$ cat src/rtl/sort_frame_ctrl_if.sv
// Control/status bundle between the sort-filter frame sequencer and its surroundings.
// master = stimulus/filter side driving strobes; slave = sequencer.
interface sort_frame_ctrl_if #(
    parameter int CW = 16
);
    logic          vsync;
    logic          din_valid;
    logic          dp_valid;
    logic          flush_line;
    logic [CW-1:0] in_line_cnt;
    logic [CW-1:0] out_pixel_cnt;
    logic [CW-1:0] out_line_cnt;
    logic          dout_valid;
    logic          is_border;
    logic          vsync_out;
    logic          frame_done;
    logic          err_overrun;

    modport master (
        output vsync, din_valid, dp_valid,
        input  flush_line, in_line_cnt, out_pixel_cnt, out_line_cnt,
        input  dout_valid, is_border, vsync_out, frame_done, err_overrun
    );

    modport slave (
        input  vsync, din_valid, dp_valid,
        output flush_line, in_line_cnt, out_pixel_cnt, out_line_cnt,
        output dout_valid, is_border, vsync_out, frame_done, err_overrun
    );
endinterface

$ cat src/rtl/sort_frame_ctrl.sv
// Frame/line sequencer for the 2-D sort filter: counts input lines, injects R flush lines, tracks output coords.
// Latency: output path 1 cycle from dp_valid; no backpressure, protocol violations set sticky err_overrun.
module sort_frame_ctrl #(
    parameter int IW        = 640,
    parameter int IH        = 512,
    parameter int KSZ       = 3,
    parameter int FLUSH_GAP = 4,
    parameter int CW        = 16
) (
    input  logic                 clk,
    input  logic                 rst_n,
    sort_frame_ctrl_if.slave     bus
);
    localparam int            R        = KSZ >> 1;
    localparam logic [CW-1:0] IW_LAST  = CW'(IW - 1);
    localparam logic [CW-1:0] IH_LAST  = CW'(IH - 1);
    localparam logic [CW-1:0] GAP_LAST = CW'(FLUSH_GAP - 1);
    localparam logic [CW-1:0] R_C      = CW'(R);
    localparam logic [CW-1:0] COL_HI   = CW'(IW - R);
    localparam logic [CW-1:0] ROW_HI   = CW'(IH - R);

    typedef enum logic [2:0] {IDLE, RECV, GAP, FLUSH, DRAIN} state_t;

    localparam state_t AFTER_RECV = (R == 0) ? DRAIN : GAP;

    state_t        state_q, state_d;
    logic          flush_d;
    logic          vsync_q;
    logic [CW-1:0] in_pix_q, in_line_q;
    logic [CW-1:0] gap_q, fl_pix_q, fl_line_q;
    logic [CW-1:0] col_q, row_q, out_col_q, out_row_q;
    logic          out_done_q, dout_valid_q, is_border_q, last_q, frame_done_q, err_q;

    logic in_eol, in_last, gap_end, fl_eol, fl_last, accept, at_last, border;

    assign in_eol  = bus.din_valid && (in_pix_q == IW_LAST);
    assign in_last = in_eol && (in_line_q == IH_LAST);
    assign gap_end = (gap_q == GAP_LAST);
    assign fl_eol  = (fl_pix_q == IW_LAST);
    assign fl_last = fl_eol && ((fl_line_q + CW'(1)) >= R_C);
    assign accept  = bus.dp_valid && !out_done_q;
    assign at_last = (col_q == IW_LAST) && (row_q == IH_LAST);
    assign border  = (col_q < R_C) || (col_q >= COL_HI) || (row_q < R_C) || (row_q >= ROW_HI);

    // A frame starts on the first low vsync edge after a high one; vsync_q marks that.
    always_comb begin
        state_d = state_q;
        flush_d = 1'b0;
        case (state_q)
            IDLE:  if (vsync_q && !bus.vsync) state_d = RECV;
            RECV:  if (in_last) state_d = AFTER_RECV;
            GAP:   if (gap_end) state_d = FLUSH;
            FLUSH: begin
                flush_d = 1'b1;
                if (fl_eol) state_d = fl_last ? DRAIN : GAP;
            end
            DRAIN: if (out_done_q) state_d = IDLE;
            default: state_d = IDLE;
        endcase
        if (bus.vsync) state_d = IDLE;
    end

    always_ff @(posedge clk) begin
        if (!rst_n) begin
            state_q      <= IDLE;
            vsync_q      <= 1'b0;
            in_pix_q     <= '0;
            in_line_q    <= '0;
            gap_q        <= '0;
            fl_pix_q     <= '0;
            fl_line_q    <= '0;
            col_q        <= '0;
            row_q        <= '0;
            out_col_q    <= '0;
            out_row_q    <= '0;
            out_done_q   <= 1'b0;
            dout_valid_q <= 1'b0;
            is_border_q  <= 1'b0;
            last_q       <= 1'b0;
            frame_done_q <= 1'b0;
            err_q        <= 1'b0;
        end else begin
            state_q <= state_d;
            vsync_q <= bus.vsync;
            if (bus.vsync) begin
                in_pix_q     <= '0;
                in_line_q    <= '0;
                gap_q        <= '0;
                fl_pix_q     <= '0;
                fl_line_q    <= '0;
                col_q        <= '0;
                row_q        <= '0;
                out_col_q    <= '0;
                out_row_q    <= '0;
                out_done_q   <= 1'b0;
                dout_valid_q <= 1'b0;
                is_border_q  <= 1'b0;
                last_q       <= 1'b0;
                frame_done_q <= 1'b0;
                err_q        <= 1'b0;
            end else begin
                case (state_q)
                    RECV: if (bus.din_valid) begin
                        if (in_eol) begin
                            in_pix_q  <= '0;
                            in_line_q <= in_line_q + CW'(1);
                        end else begin
                            in_pix_q  <= in_pix_q + CW'(1);
                        end
                    end
                    GAP: gap_q <= gap_end ? '0 : gap_q + CW'(1);
                    FLUSH: begin
                        if (fl_eol) begin
                            fl_pix_q  <= '0;
                            fl_line_q <= fl_line_q + CW'(1);
                        end else begin
                            fl_pix_q  <= fl_pix_q + CW'(1);
                        end
                    end
                    default: ;
                endcase

                if ((bus.din_valid && state_q != RECV) || (bus.dp_valid && out_done_q))
                    err_q <= 1'b1;

                // Output side runs independently of the FSM so frame_done may fire mid-flush.
                dout_valid_q <= accept;
                is_border_q  <= accept && border;
                last_q       <= accept && at_last;
                frame_done_q <= last_q;
                if (accept) begin
                    out_col_q <= col_q;
                    out_row_q <= row_q;
                    if (col_q == IW_LAST) begin
                        col_q <= '0;
                        if (row_q == IH_LAST) out_done_q <= 1'b1;
                        else                  row_q      <= row_q + CW'(1);
                    end else begin
                        col_q <= col_q + CW'(1);
                    end
                end
            end
        end
    end

    assign bus.flush_line    = flush_d;
    assign bus.in_line_cnt   = in_line_q;
    assign bus.out_pixel_cnt = out_col_q;
    assign bus.out_line_cnt  = out_row_q;
    assign bus.dout_valid    = dout_valid_q;
    assign bus.is_border     = is_border_q;
    assign bus.vsync_out     = vsync_q;
    assign bus.frame_done    = frame_done_q;
    assign bus.err_overrun   = err_q;
endmodule
$ cat src/flat_wrapper.sv
// flat-port wrapper written by rule: the top's interface ports become plain ports
module sort_frame_ctrl_flat 
#(
    parameter int IW        = 640,
    parameter int IH        = 512,
    parameter int KSZ       = 3,
    parameter int FLUSH_GAP = 4,
    parameter int CW        = 16
)
  (clk, rst_n, bus_vsync, bus_din_valid, bus_dp_valid, bus_flush_line, bus_in_line_cnt, bus_out_pixel_cnt, bus_out_line_cnt, bus_dout_valid, bus_is_border, bus_vsync_out, bus_frame_done, bus_err_overrun);
  sort_frame_ctrl_if #(.CW(CW)) bus_i ();
  input  logic clk;
  input  logic rst_n;
  input wire logic [$bits(bus_i.vsync)-1:0] bus_vsync;
  input wire logic [$bits(bus_i.din_valid)-1:0] bus_din_valid;
  input wire logic [$bits(bus_i.dp_valid)-1:0] bus_dp_valid;
  output wire logic [$bits(bus_i.flush_line)-1:0] bus_flush_line;
  output wire logic [$bits(bus_i.in_line_cnt)-1:0] bus_in_line_cnt;
  output wire logic [$bits(bus_i.out_pixel_cnt)-1:0] bus_out_pixel_cnt;
  output wire logic [$bits(bus_i.out_line_cnt)-1:0] bus_out_line_cnt;
  output wire logic [$bits(bus_i.dout_valid)-1:0] bus_dout_valid;
  output wire logic [$bits(bus_i.is_border)-1:0] bus_is_border;
  output wire logic [$bits(bus_i.vsync_out)-1:0] bus_vsync_out;
  output wire logic [$bits(bus_i.frame_done)-1:0] bus_frame_done;
  output wire logic [$bits(bus_i.err_overrun)-1:0] bus_err_overrun;
  assign bus_i.vsync = bus_vsync;
  assign bus_i.din_valid = bus_din_valid;
  assign bus_i.dp_valid = bus_dp_valid;
  assign bus_flush_line = bus_i.flush_line;
  assign bus_in_line_cnt = bus_i.in_line_cnt;
  assign bus_out_pixel_cnt = bus_i.out_pixel_cnt;
  assign bus_out_line_cnt = bus_i.out_line_cnt;
  assign bus_dout_valid = bus_i.dout_valid;
  assign bus_is_border = bus_i.is_border;
  assign bus_vsync_out = bus_i.vsync_out;
  assign bus_frame_done = bus_i.frame_done;
  assign bus_err_overrun = bus_i.err_overrun;
  sort_frame_ctrl #(.IW(IW), .IH(IH), .KSZ(KSZ), .FLUSH_GAP(FLUSH_GAP), .CW(CW)) u_core (.clk(clk), .rst_n(rst_n), .bus(bus_i));
endmodule
$ cat config.mk
export PLATFORM = ihp-sg13g2
export DESIGN_NAME = sort_frame_ctrl_flat
export DESIGN_NICKNAME = d
export VERILOG_FILES = /design/src/rtl/sort_frame_ctrl_if.sv /design/src/rtl/sort_frame_ctrl.sv /design/src/flat_wrapper.sv
export SDC_FILE = /design/constraint.sdc
export NUM_CORES = 1
export LEC_CHECK = 0
export BUFFER_PORTS_ARGS = -buffer_cell sg13g2_buf_4
export CORE_UTILIZATION = 48
export DETAILED_ROUTE_END_ITERATION = 12
export PLACE_DENSITY = 0.78
export SLEW_MARGIN = 20
export SYNTH_ARGS = -nofsm -noshare
export SYNTH_HDL_FRONTEND = slang
export SYNTH_SLANG_ARGS = --single-unit
$ cat constraint.sdc
create_clock -name clk -period 1.25 [get_ports clk]
set_input_delay 0.1875 -clock clk [delete_from_list [all_inputs] [get_ports clk]]
set_output_delay 0.1875 -clock clk [all_outputs]
set_load 0.03 [all_outputs]
==> flow_metrics.py, run 1 <==
metrics = {
    "synth": {
        "ys_seq_area_frac": 0.5507,
        "ys_ff_latch": 154,
        "syn_inst": 790,
        "ys_types": 31,
        "synth.top_cells.by_area": "dfrbpq_1, xor2_1, nor2_1",
        "synth_xor_area_frac": 0.1102,
        "avgSynthCellArea_um2": 17.34,
        "synth.most_common_cell": "dfrbpq_1",
        "synth_comb_area_leader": "simple AND/OR/NAND/NOR gates",
        "ys_warn_count": 1,
        "synth_compound_area_frac": 0.03748,
        "synth_top_cell_by_area": "dfrbpq_1",
        "synth_top_area_frac": 0.5507,
        "yosys.area_share.simple": 0.2617,
        "yosys_most_used_dff": "dfrbpq_1",
        "synthesis.area_mm2": 0.01370,
        "synth_commonest_cells": "dfrbpq_1, nor2_1, nand2_1",
        "muxShareOfSynthArea": 0,
    },
    "power": {
        "leakage_nw": 694.1,
        "total_power_mw": 12.40,
        "power_frac_seq": 0.540,
        "p_int_mw": 10.57,
        "pwr-share-comb": 0.018,
        "clkPwrFrac": 0.442,
        "power.share.switching": 0.1469,
        "p_switching_mw": 1.821,
        "irDropWorstVdd_mv": 11.44,
        "p_per_area_mw_per_mm2": 655.5,
    },
    "clocking": {
        "clk_pin_slew_ns": 0.02,
        "ctsHtreeMaxLevel": 5,
        "cts_max_path_buffers": 3,
        "insertion_delay_ns": 0.37,
        "cts_buffers": 49,
        "tritoncts": "done",
        "clock-sinks": 154,
        "cts_root_buffer": "buf_8",
    },
    "global_routing": {
        "grt_overflow_total": 0,
        "grt_usage": 0.07790,
        "grt_pass1_wl_um": 38920,
        "grt_pass1_vias": 6472,
        "grt_max_degree": 17,
        "antenna_found_initial": 0,
    },
    "worst_setup_path": {
        "path_class": "flop to flop",
        "reg2reg_from": "u_core.col_q[13]",
        "endpoint_kind": "flop",
        "worstPathMaxFanout": 5,
        "worstPathCellList": "nor4_2, nand4_1, buf_2, nor4_2, buf_2, buf_1, nand2_2, xnor2_1, nor2_1",
        "worstSetupStartpointType": "flop",
        "crit_path_start": "u_core.col_q[13]",
        "cp_slowest_stage_delay_ns": 0.19,
        "cp.required_ns": 1.50,
        "cp.arrival_ns": 1.60,
        "crit_slowest_cell": "nor4_2",
    },
    "timing": {
        "fin_ws_ns": -0.09824,
        "relSlewSlack": 0.8671,
        "fin_skew_ns": 0.01112,
        "min_period_over_period": 1.079,
        "fin_crit_ns": 1.348,
        "timing.hold.ws_ns": 0.1522,
        "rsz0062_at_grt": "yes",
        "setup_violations": 28,
        "fmax_mhz": 741.7,
        "drv_fanout": 1,
        "finalHoldViolCount": 0,
        "tightestPinTransition_ns": 0.3332,
        "slew_viol_final": 0,
    },
    "min_path": {
        "holdCritStartpoint": "bus_din_valid",
        "hold_path.class": "input port to flop",
    },
    "place": {
        "place.gp.congestion": 0.4731,
        "dp_hpwl_um": 17330,
        "portBuffers": 58,
        "dp_cells": 1135,
    },
    "floorplan": {
        "tap_cells": 0,
        "dieArea_mm2": 0.04159,
        "core_area_mm2": 0.02802,
        "placementRows": 44,
        "dieWidth_um": 203.9,
        "io_pins": 59,
        "die_h_um": 203.9,
        "start_util": 0.4889,
    },
    "route": {
        "vias": 6206,
        "wl_metal4_um": 423,
        "drt_iter0_drc": 262,
        "routedWlPerCell_um": 19.24,
        "drt-metal2-wl_um": 13690,
        "wirelength_um": 23570,
        "ant_nets": 0,
        "drc_errors": 0,
        "drt-pass1-iter-count": 4,
        "vias_per_cell": 5.066,
        "wl_metal3_um": 9419,
    },
    "finish": {
        "n_antenna_cell": 0,
        "fin_cells": 1225,
        "fill_cells": 1315,
        "area.growth.synth_to_final_pct": 38.04,
        "drive_gt1_frac": 0.1812,
        "layout.nets": 1224,
        "final_util": 0.6748,
    },
    "status": {
        "violations": "fanout limit, setup timing",
        "status": "finished, violations left",
    },
    "job": {
        "maxCapViolCount": 0,
    },
}
-- critical path, delay by kind of cell, from the launching register on --
family,cells,cell delay (ns)
xor+xnor,1,0.09
simple gates,5,0.59
buf+inv,3,0.37
flops,1,0.18
-- flip-flops by register name (all words and copies together), names as in the netlist, 3 cells and up --
| name | count |
|---|---|
| u_core.row_q | 16 |
| u_core.col_q | 16 |
| u_core.bus.in_line_cnt | 16 |
| u_core.bus.out_line_cnt | 16 |
| u_core.fl_line_q | 16 |
| u_core.bus.out_pixel_cnt | 16 |
| u_core.in_pix_q | 16 |
| u_core.state_q | 3 |
| u_core.fl_pix_q | 16 |
| u_core.gap_q | 16 |
-- power by group through the flow --
stage / Clock [mW] / Sequential (mW) / Combinational, mW
after floorplan: 0 / 6.75 / 0.128
after global placement: 0 / 6.75 / 0.196
after detailed placement: 0 / 6.75 / 0.199
after CTS: 5.56 / 6.69 / 0.206
after global routing: 5.81 / 6.69 / 0.249
final: 5.48 / 6.70 / 0.218
-- cells by family (layout without fill, tap and decap cells) --
kind of cell	count (synthesis)	after routing
AOI/OAI and AO/OA	55	55
xor gates and xnor gates	104	104
buffers and inverters	67	349
DFF	154	154
other	1	154
and+or+nand+nor	409	409
-- layer usage --
metal,global-route usage,up-vias,part of all wire
Metal1,-,3471,-
Metal2,0.2058,2637,0.58
Metal3,0.1143,94,0.40
Metal4,0.002034,4,0.018
Metal5,0,-,0.0015
-- cell usage in the layout (no fill, tap or decap), drive strengths merged, types with 6 or more instances in the layout --
| master | count |
|---|---|
| nand3 | 40 |
| nor2b | 6 |
| xnor2 | 33 |
| dfrbpq | 154 |
| inv | 18 |
| and3 | 8 |
| nand2 | 102 |
| nand2b | 11 |
| nor3 | 17 |
| o21ai | 7 |
| nand4 | 37 |
| and4 | 8 |
| or2 | 7 |
| tiehi | 154 |
| or3 | 6 |
| xor2 | 71 |
| and2 | 10 |
| nor4 | 22 |
| nor2 | 130 |
| buf | 329 |
| a21oi | 45 |
-- timing repair --
action / 4_1_cts / 5_1_grt
endpoints found under the hold margin: 1 / 0
gates resized for setup: 29 / 59
setup endpoints to repair: 50 / 81
setup buffers: 17 / 15
hold buffers: 2 / 0
pin swaps: 31 / 32
-- worst paths after layout --
path                       endpoint  slack [ns]  cells past startpoint
max reg2reg         u_core.row_q[8]        -0.1                      9
min          u_core.bus.err_overrun        0.15                      4
max                 u_core.row_q[8]        -0.1                      9
min reg2reg   u_core.bus.frame_done        0.28                      1
-- stage by stage --
step / worst slack, ns / setup TNS [ns] / instance area [um2]
finish: -0.09824 / -0.9286 / 18910
global route: -0.2298 / -6.258 / 18910
CTS: -0.1137 / -1.181 / 18540
detailed placement: -0.1584 / -3.189 / 16670
global placement: -0.1171 / -1.045 / 16670
floorplan: -0.08323 / -0.3294 / 14870
-- layout make-up --
class,count,area [um2],area share
multi-input combinational,568,5871,0.3105
tie,154,1118,0.05911
clock buffer,51,1519,0.08031
inverter,12,72.58,0.003838
sequential,154,7575,0.4006
clock inverter,6,32.66,0.001727
timing repair buffer,280,2722,0.1439
No activity file was read; power rests on OpenSTA's default activity.
==> inputs of run 2 (changes only) <==
--- a/config.mk
+++ b/config.mk
@@ -7,8 +7,10 @@
 export LEC_CHECK = 0
 export BUFFER_PORTS_ARGS = -buffer_cell sg13g2_buf_4
 export CORE_UTILIZATION = 48
+export CTS_CLUSTER_DIAMETER = 50
 export DETAILED_ROUTE_END_ITERATION = 12
 export PLACE_DENSITY = 0.78
+export SKIP_CTS_REPAIR_TIMING = 1
 export SLEW_MARGIN = 20
 export SYNTH_ARGS = -nofsm -noshare
 export SYNTH_HDL_FRONTEND = slang
==> flow_metrics.py, run 2 (synthesized netlist as in run 1, its figures left out) <==
metrics = {
    "timing": {
        "slew_viol_final": 0,
        "setup_violations": 31,
        "fin_crit_ns": 1.391,
        "fin_skew_ns": 0.01139,
        "relSlewSlack": 0.8635,
        "timing.hold.ws_ns": 0.1538,
        "min_period_over_period": 1.113,
        "rsz0062_at_grt": "yes",
        "finalHoldViolCount": 0,
        "fmax_mhz": 719.0,
        "drv_fanout": 1,
        "fin_ws_ns": -0.1407,
        "tightestPinTransition_ns": 0.3422,
    },
    "route": {
        "ant_nets": 0,
        "drt_iter0_drc": 248,
        "wirelength_um": 23390,
        "drt-pass1-iter-count": 4,
        "vias_per_cell": 5.084,
        "routedWlPerCell_um": 19.12,
        "drc_errors": 0,
        "vias": 6218,
    },
    "clocking": {
        "ctsHtreeMaxLevel": 5,
        "cts_max_path_buffers": 3,
        "cts_root_buffer": "buf_8",
        "clk_pin_slew_ns": 0.03,
        "clock-sinks": 154,
        "insertion_delay_ns": 0.37,
        "cts_buffers": 49,
        "tritoncts": "done",
    },
    "global_routing": {
        "grt_pass1_wl_um": 38040,
        "grt_pass1_vias": 6389,
        "grt_max_degree": 17,
        "grt_usage": 0.07617,
        "antenna_found_initial": 0,
        "grt_overflow_total": 0,
    },
    "floorplan": {
        "die_h_um": 203.9,
        "tap_cells": 0,
        "start_util": 0.4889,
        "placementRows": 44,
        "core_area_mm2": 0.02802,
        "dieArea_mm2": 0.04159,
        "io_pins": 59,
        "dieWidth_um": 203.9,
    },
    "worst_setup_path": {
        "r2r_slack_ns": -0.14,
        "worstPathMaxFanout": 6,
        "worstSetupStartpointType": "flop",
        "path_class": "flop to flop",
        "cp.required_ns": 1.50,
        "cp.arrival_ns": 1.64,
        "endpoint_kind": "flop",
    },
    "status": {
        "status": "finished, violations left",
        "violations": "fanout limit, setup timing",
    },
    "power": {
        "irDropWorstVdd_mv": 10.37,
        "p_per_area_mw_per_mm2": 657.5,
        "total_power_mw": 12.40,
        "leakage_nw": 694.4,
    },
    "place": {
        "dp_hpwl_um": 17330,
        "dp_cells": 1135,
        "portBuffers": 58,
        "preCtsSetupSlack_ns": -0.1584,
        "place.gp.congestion": 0.4731,
    },
    "finish": {
        "drive_gt1_frac": 0.1742,
        "final_common_cell": "buf_1",
        "area.growth.synth_to_final_pct": 37.63,
        "final_util": 0.6728,
        "layout_common_cells": "buf_1, tiehi, dfrbpq_1",
        "n_antenna_cell": 0,
        "layout.nets": 1222,
        "fin_cells": 1223,
    },
    "job": {
        "maxCapViolCount": 0,
    },
    "min_path": {
        "hold_path.class": "input port to flop",
    },
}
==> run 2: report_power, final <==
group | switching [mW] | internal, mW | total (mW)
logic | 0.157 | 0.0614 | 0.218
clock network | 1.66 | 3.82 | 5.48
registers | 0.00455 | 6.69 | 6.70
total | 1.82 | 10.6 | 12.4
==> run 2: per-stage QoR <==
stage	setup TNS, ns	cell area [um2]
2_1_floorplan	-0.3294	14870
3_3_place_gp	-1.045	16670
3_5_place_dp	-3.189	16670
4_1_cts	-3.928	18230
5_1_grt	-7.453	18850
6_report	-1.658	18850
==> run 2: critical path, stage by stage, from the launching register on <==
cell and delay [ns]:
dfrbpq_1 0.18, nor4_2 0.19, nand4_1 0.15, buf_2 0.13, buf_8 0.08, nor3_2 0.18
buf_1 0.13, nand3_1 0.11, nand3_1 0.07, o21ai_1 0.06
==> run 2: routing by layer <==
metal   wire (um)  track usage  part of all wire
Metal2      13480       0.1995              0.58
Metal3       9390       0.1132              0.40
Metal4        433     0.001820             0.019
Metal5         78            0            0.0033
==> run 2: cell type report <==
type | instances | area (um2)
clock buffers | 51 | 1519
clock inverters | 6 | 32.66
fillers | 1332 | 9168
inverters | 12 | 76.20
multi-input cells | 568 | 5853
flip-flops and latches | 154 | 7575
tie cells | 154 | 1118
repair buffers | 278 | 2680
==> run 2: path summary, 6_finish.rpt <==
kind / startpoint / to / cells past startpoint
worst max-delay path: u_core.col_q[11] / u_core.row_q[11] / 9
worst min-delay path: bus_din_valid / u_core.bus.err_overrun / 4
worst max register to register: u_core.col_q[11] / u_core.row_q[11] / 9
worst min register to register: u_core.last_q / u_core.bus.frame_done / 1
==> inputs of run 3 (changes only) <==
--- a/config.mk
+++ b/config.mk
@@ -10,7 +10,6 @@
 export CTS_CLUSTER_DIAMETER = 50
 export DETAILED_ROUTE_END_ITERATION = 12
 export PLACE_DENSITY = 0.78
-export SKIP_CTS_REPAIR_TIMING = 1
 export SLEW_MARGIN = 20
 export SYNTH_ARGS = -nofsm -noshare
 export SYNTH_HDL_FRONTEND = slang
==> constraint.sdc (replaced) <==
create_clock -name clk -period 1.1 [get_ports clk]
set_input_delay 0.165 -clock clk [delete_from_list [all_inputs] [get_ports clk]]
set_output_delay 0.165 -clock clk [all_outputs]
set_load 0.03 [all_outputs]
==> flow_metrics.py, run 3 (synthesized netlist as in run 1, its figures left out) <==
metrics = {
    "status": {
        "status": "finished, violations left",
        "violations": "fanout limit, setup timing",
    },
    "place": {
        "preCtsSetupSlack_ns": -0.2265,
        "placed_area_mm2": 0.01706,
        "place.gp.congestion": 0.4765,
        "dp_cells": 1172,
        "portBuffers": 58,
        "dp_hpwl_um": 17960,
    },
    "worst_setup_path": {
        "cp.required_ns": 1.34,
        "path_class": "flop to flop",
        "crit_slowest_cell": "dfrbpq_2",
        "endpoint_kind": "flop",
        "worstPathMaxFanout": 3,
        "reg2reg_from": "u_core.col_q[11]",
        "cp.arrival_ns": 1.67,
        "cp_slowest_stage_delay_ns": 0.18,
        "crit_path_start": "u_core.col_q[11]",
        "worstSetupStartpointType": "flop",
        "critical-path-top-delay-family": "simple AND/OR/NAND/NOR gates",
        "worstPathCellList": "nor4_2, nand4_1, buf_2, nor4_2, buf_2, nand3_1, xor2_1, nor2_1",
        "critPathBufInv": 2,
    },
    "finish": {
        "fin_area_mm2": 0.02013,
        "final_util": 0.7183,
        "final_common_cell": "buf_1",
        "n_antenna_cell": 0,
        "fin_cells": 1304,
        "area.growth.synth_to_final_pct": 46.93,
        "drive_gt1_frac": 0.2439,
        "layout.nets": 1301,
        "layout_common_cells": "buf_1, tiehi, dfrbpq_1",
    },
    "route": {
        "drc_errors": 0,
        "drt-pass1-iter-count": 5,
        "drt_iter0_drc": 511,
        "routedWlPerCell_um": 22.74,
        "wirelength_um": 29660,
        "vias_per_cell": 5.508,
        "vias": 7183,
        "ant_nets": 0,
    },
    "power": {
        "irDropWorstVdd_mv": 20.44,
        "leakage_nw": 664.8,
        "total_power_mw": 14.25,
        "p_per_area_mw_per_mm2": 708.0,
    },
    "floorplan": {
        "die_h_um": 203.9,
        "tap_cells": 0,
        "placementRows": 44,
        "core_area_mm2": 0.02802,
        "dieArea_mm2": 0.04159,
        "dieWidth_um": 203.9,
        "io_pins": 59,
        "start_util": 0.4889,
    },
    "global_routing": {
        "grt_pass1_vias": 6811,
        "grt_usage": 0.08530,
        "grt_overflow_total": 0,
        "antenna_found_initial": 0,
        "grt_pass1_wl_um": 42290,
        "grt_max_degree": 17,
    },
    "clocking": {
        "cts_max_path_buffers": 3,
        "clock-sinks": 154,
        "clk_pin_slew_ns": 0.03,
        "cts_root_buffer": "buf_8",
        "tritoncts": "done",
        "cts_buffers": 49,
        "ctsHtreeMaxLevel": 5,
        "insertion_delay_ns": 0.37,
    },
    "timing": {
        "fin_skew_ns": 0.01000,
        "tightestPinTransition_ns": 0.2362,
        "min_period_over_period": 1.298,
        "setup_violations": 97,
        "rsz0062_at_grt": "yes",
        "relSlewSlack": 0.9058,
        "finalHoldViolCount": 0,
        "fin_ws_ns": -0.3281,
        "slew_viol_final": 0,
        "drv_fanout": 1,
        "timing.hold.ws_ns": 0.07108,
        "setup_tns_ns": -16.87,
        "fmax_mhz": 700.2,
        "fin_crit_ns": 1.428,
    },
    "job": {
        "maxCapViolCount": 0,
    },
    "min_path": {
        "holdCritStartpoint": "bus_vsync",
        "hold_path.class": "input port to flop",
    },
}
run 3: tightest hold or removal path, stage by stage:
cell and delay (ns):
buf_4 0.08, nor2b_1 0.06, nand3_1 0.05, o21ai_1 0.05
run 3: layout make-up:
class / count / area (um2)
clock buffer: 53 / 1533
clock inverter: 6 / 32.66
fill: 1140 / 7894
inverter: 12 / 81.65
multi-input combinational: 568 / 6033
sequential: 154 / 7591
tie: 154 / 1118
timing repair buffer: 357 / 3738
run 3: where the power goes:
part | total (mW) | internal [mW] | switching [mW]
sequential | 7.61 | 7.60 | 0.00552
combinational | 0.289 | 0.0938 | 0.195
clock | 6.35 | 4.37 | 1.99
total | 14.2 | 12.1 | 2.19
run 3: final timing paths:
| path | endpoint | slack, ns | cells after the start |
|---|---|---|---|
| max | u_core.row_q[6] | -0.33 | 8 |
| min | u_core.fl_pix_q[14] | 0.07 | 4 |
| max reg2reg | u_core.row_q[6] | -0.33 | 8 |
| min reg2reg | u_core.bus.frame_done | 0.27 | 1 |
run 3: what timing repair did:
item / CTS / global route
hold buffers: 2 / 0
pin swaps: 57 / 80
setup buffers: 46 / 40
gates resized for setup: 78 / 100
endpoints found under the setup margin: 97 / 133
endpoints found under the hold margin: 1 / 0
run 3: routing by layer:
layer | GRT usage | wire length, um | vias to the layer above
Metal1 | - | - | 3646
Metal2 | 0.2331 | 16590 | 3170
Metal3 | 0.1197 | 10690 | 361
Metal4 | 0.001499 | 2348 | 6
Metal5 | 0 | 32 | -
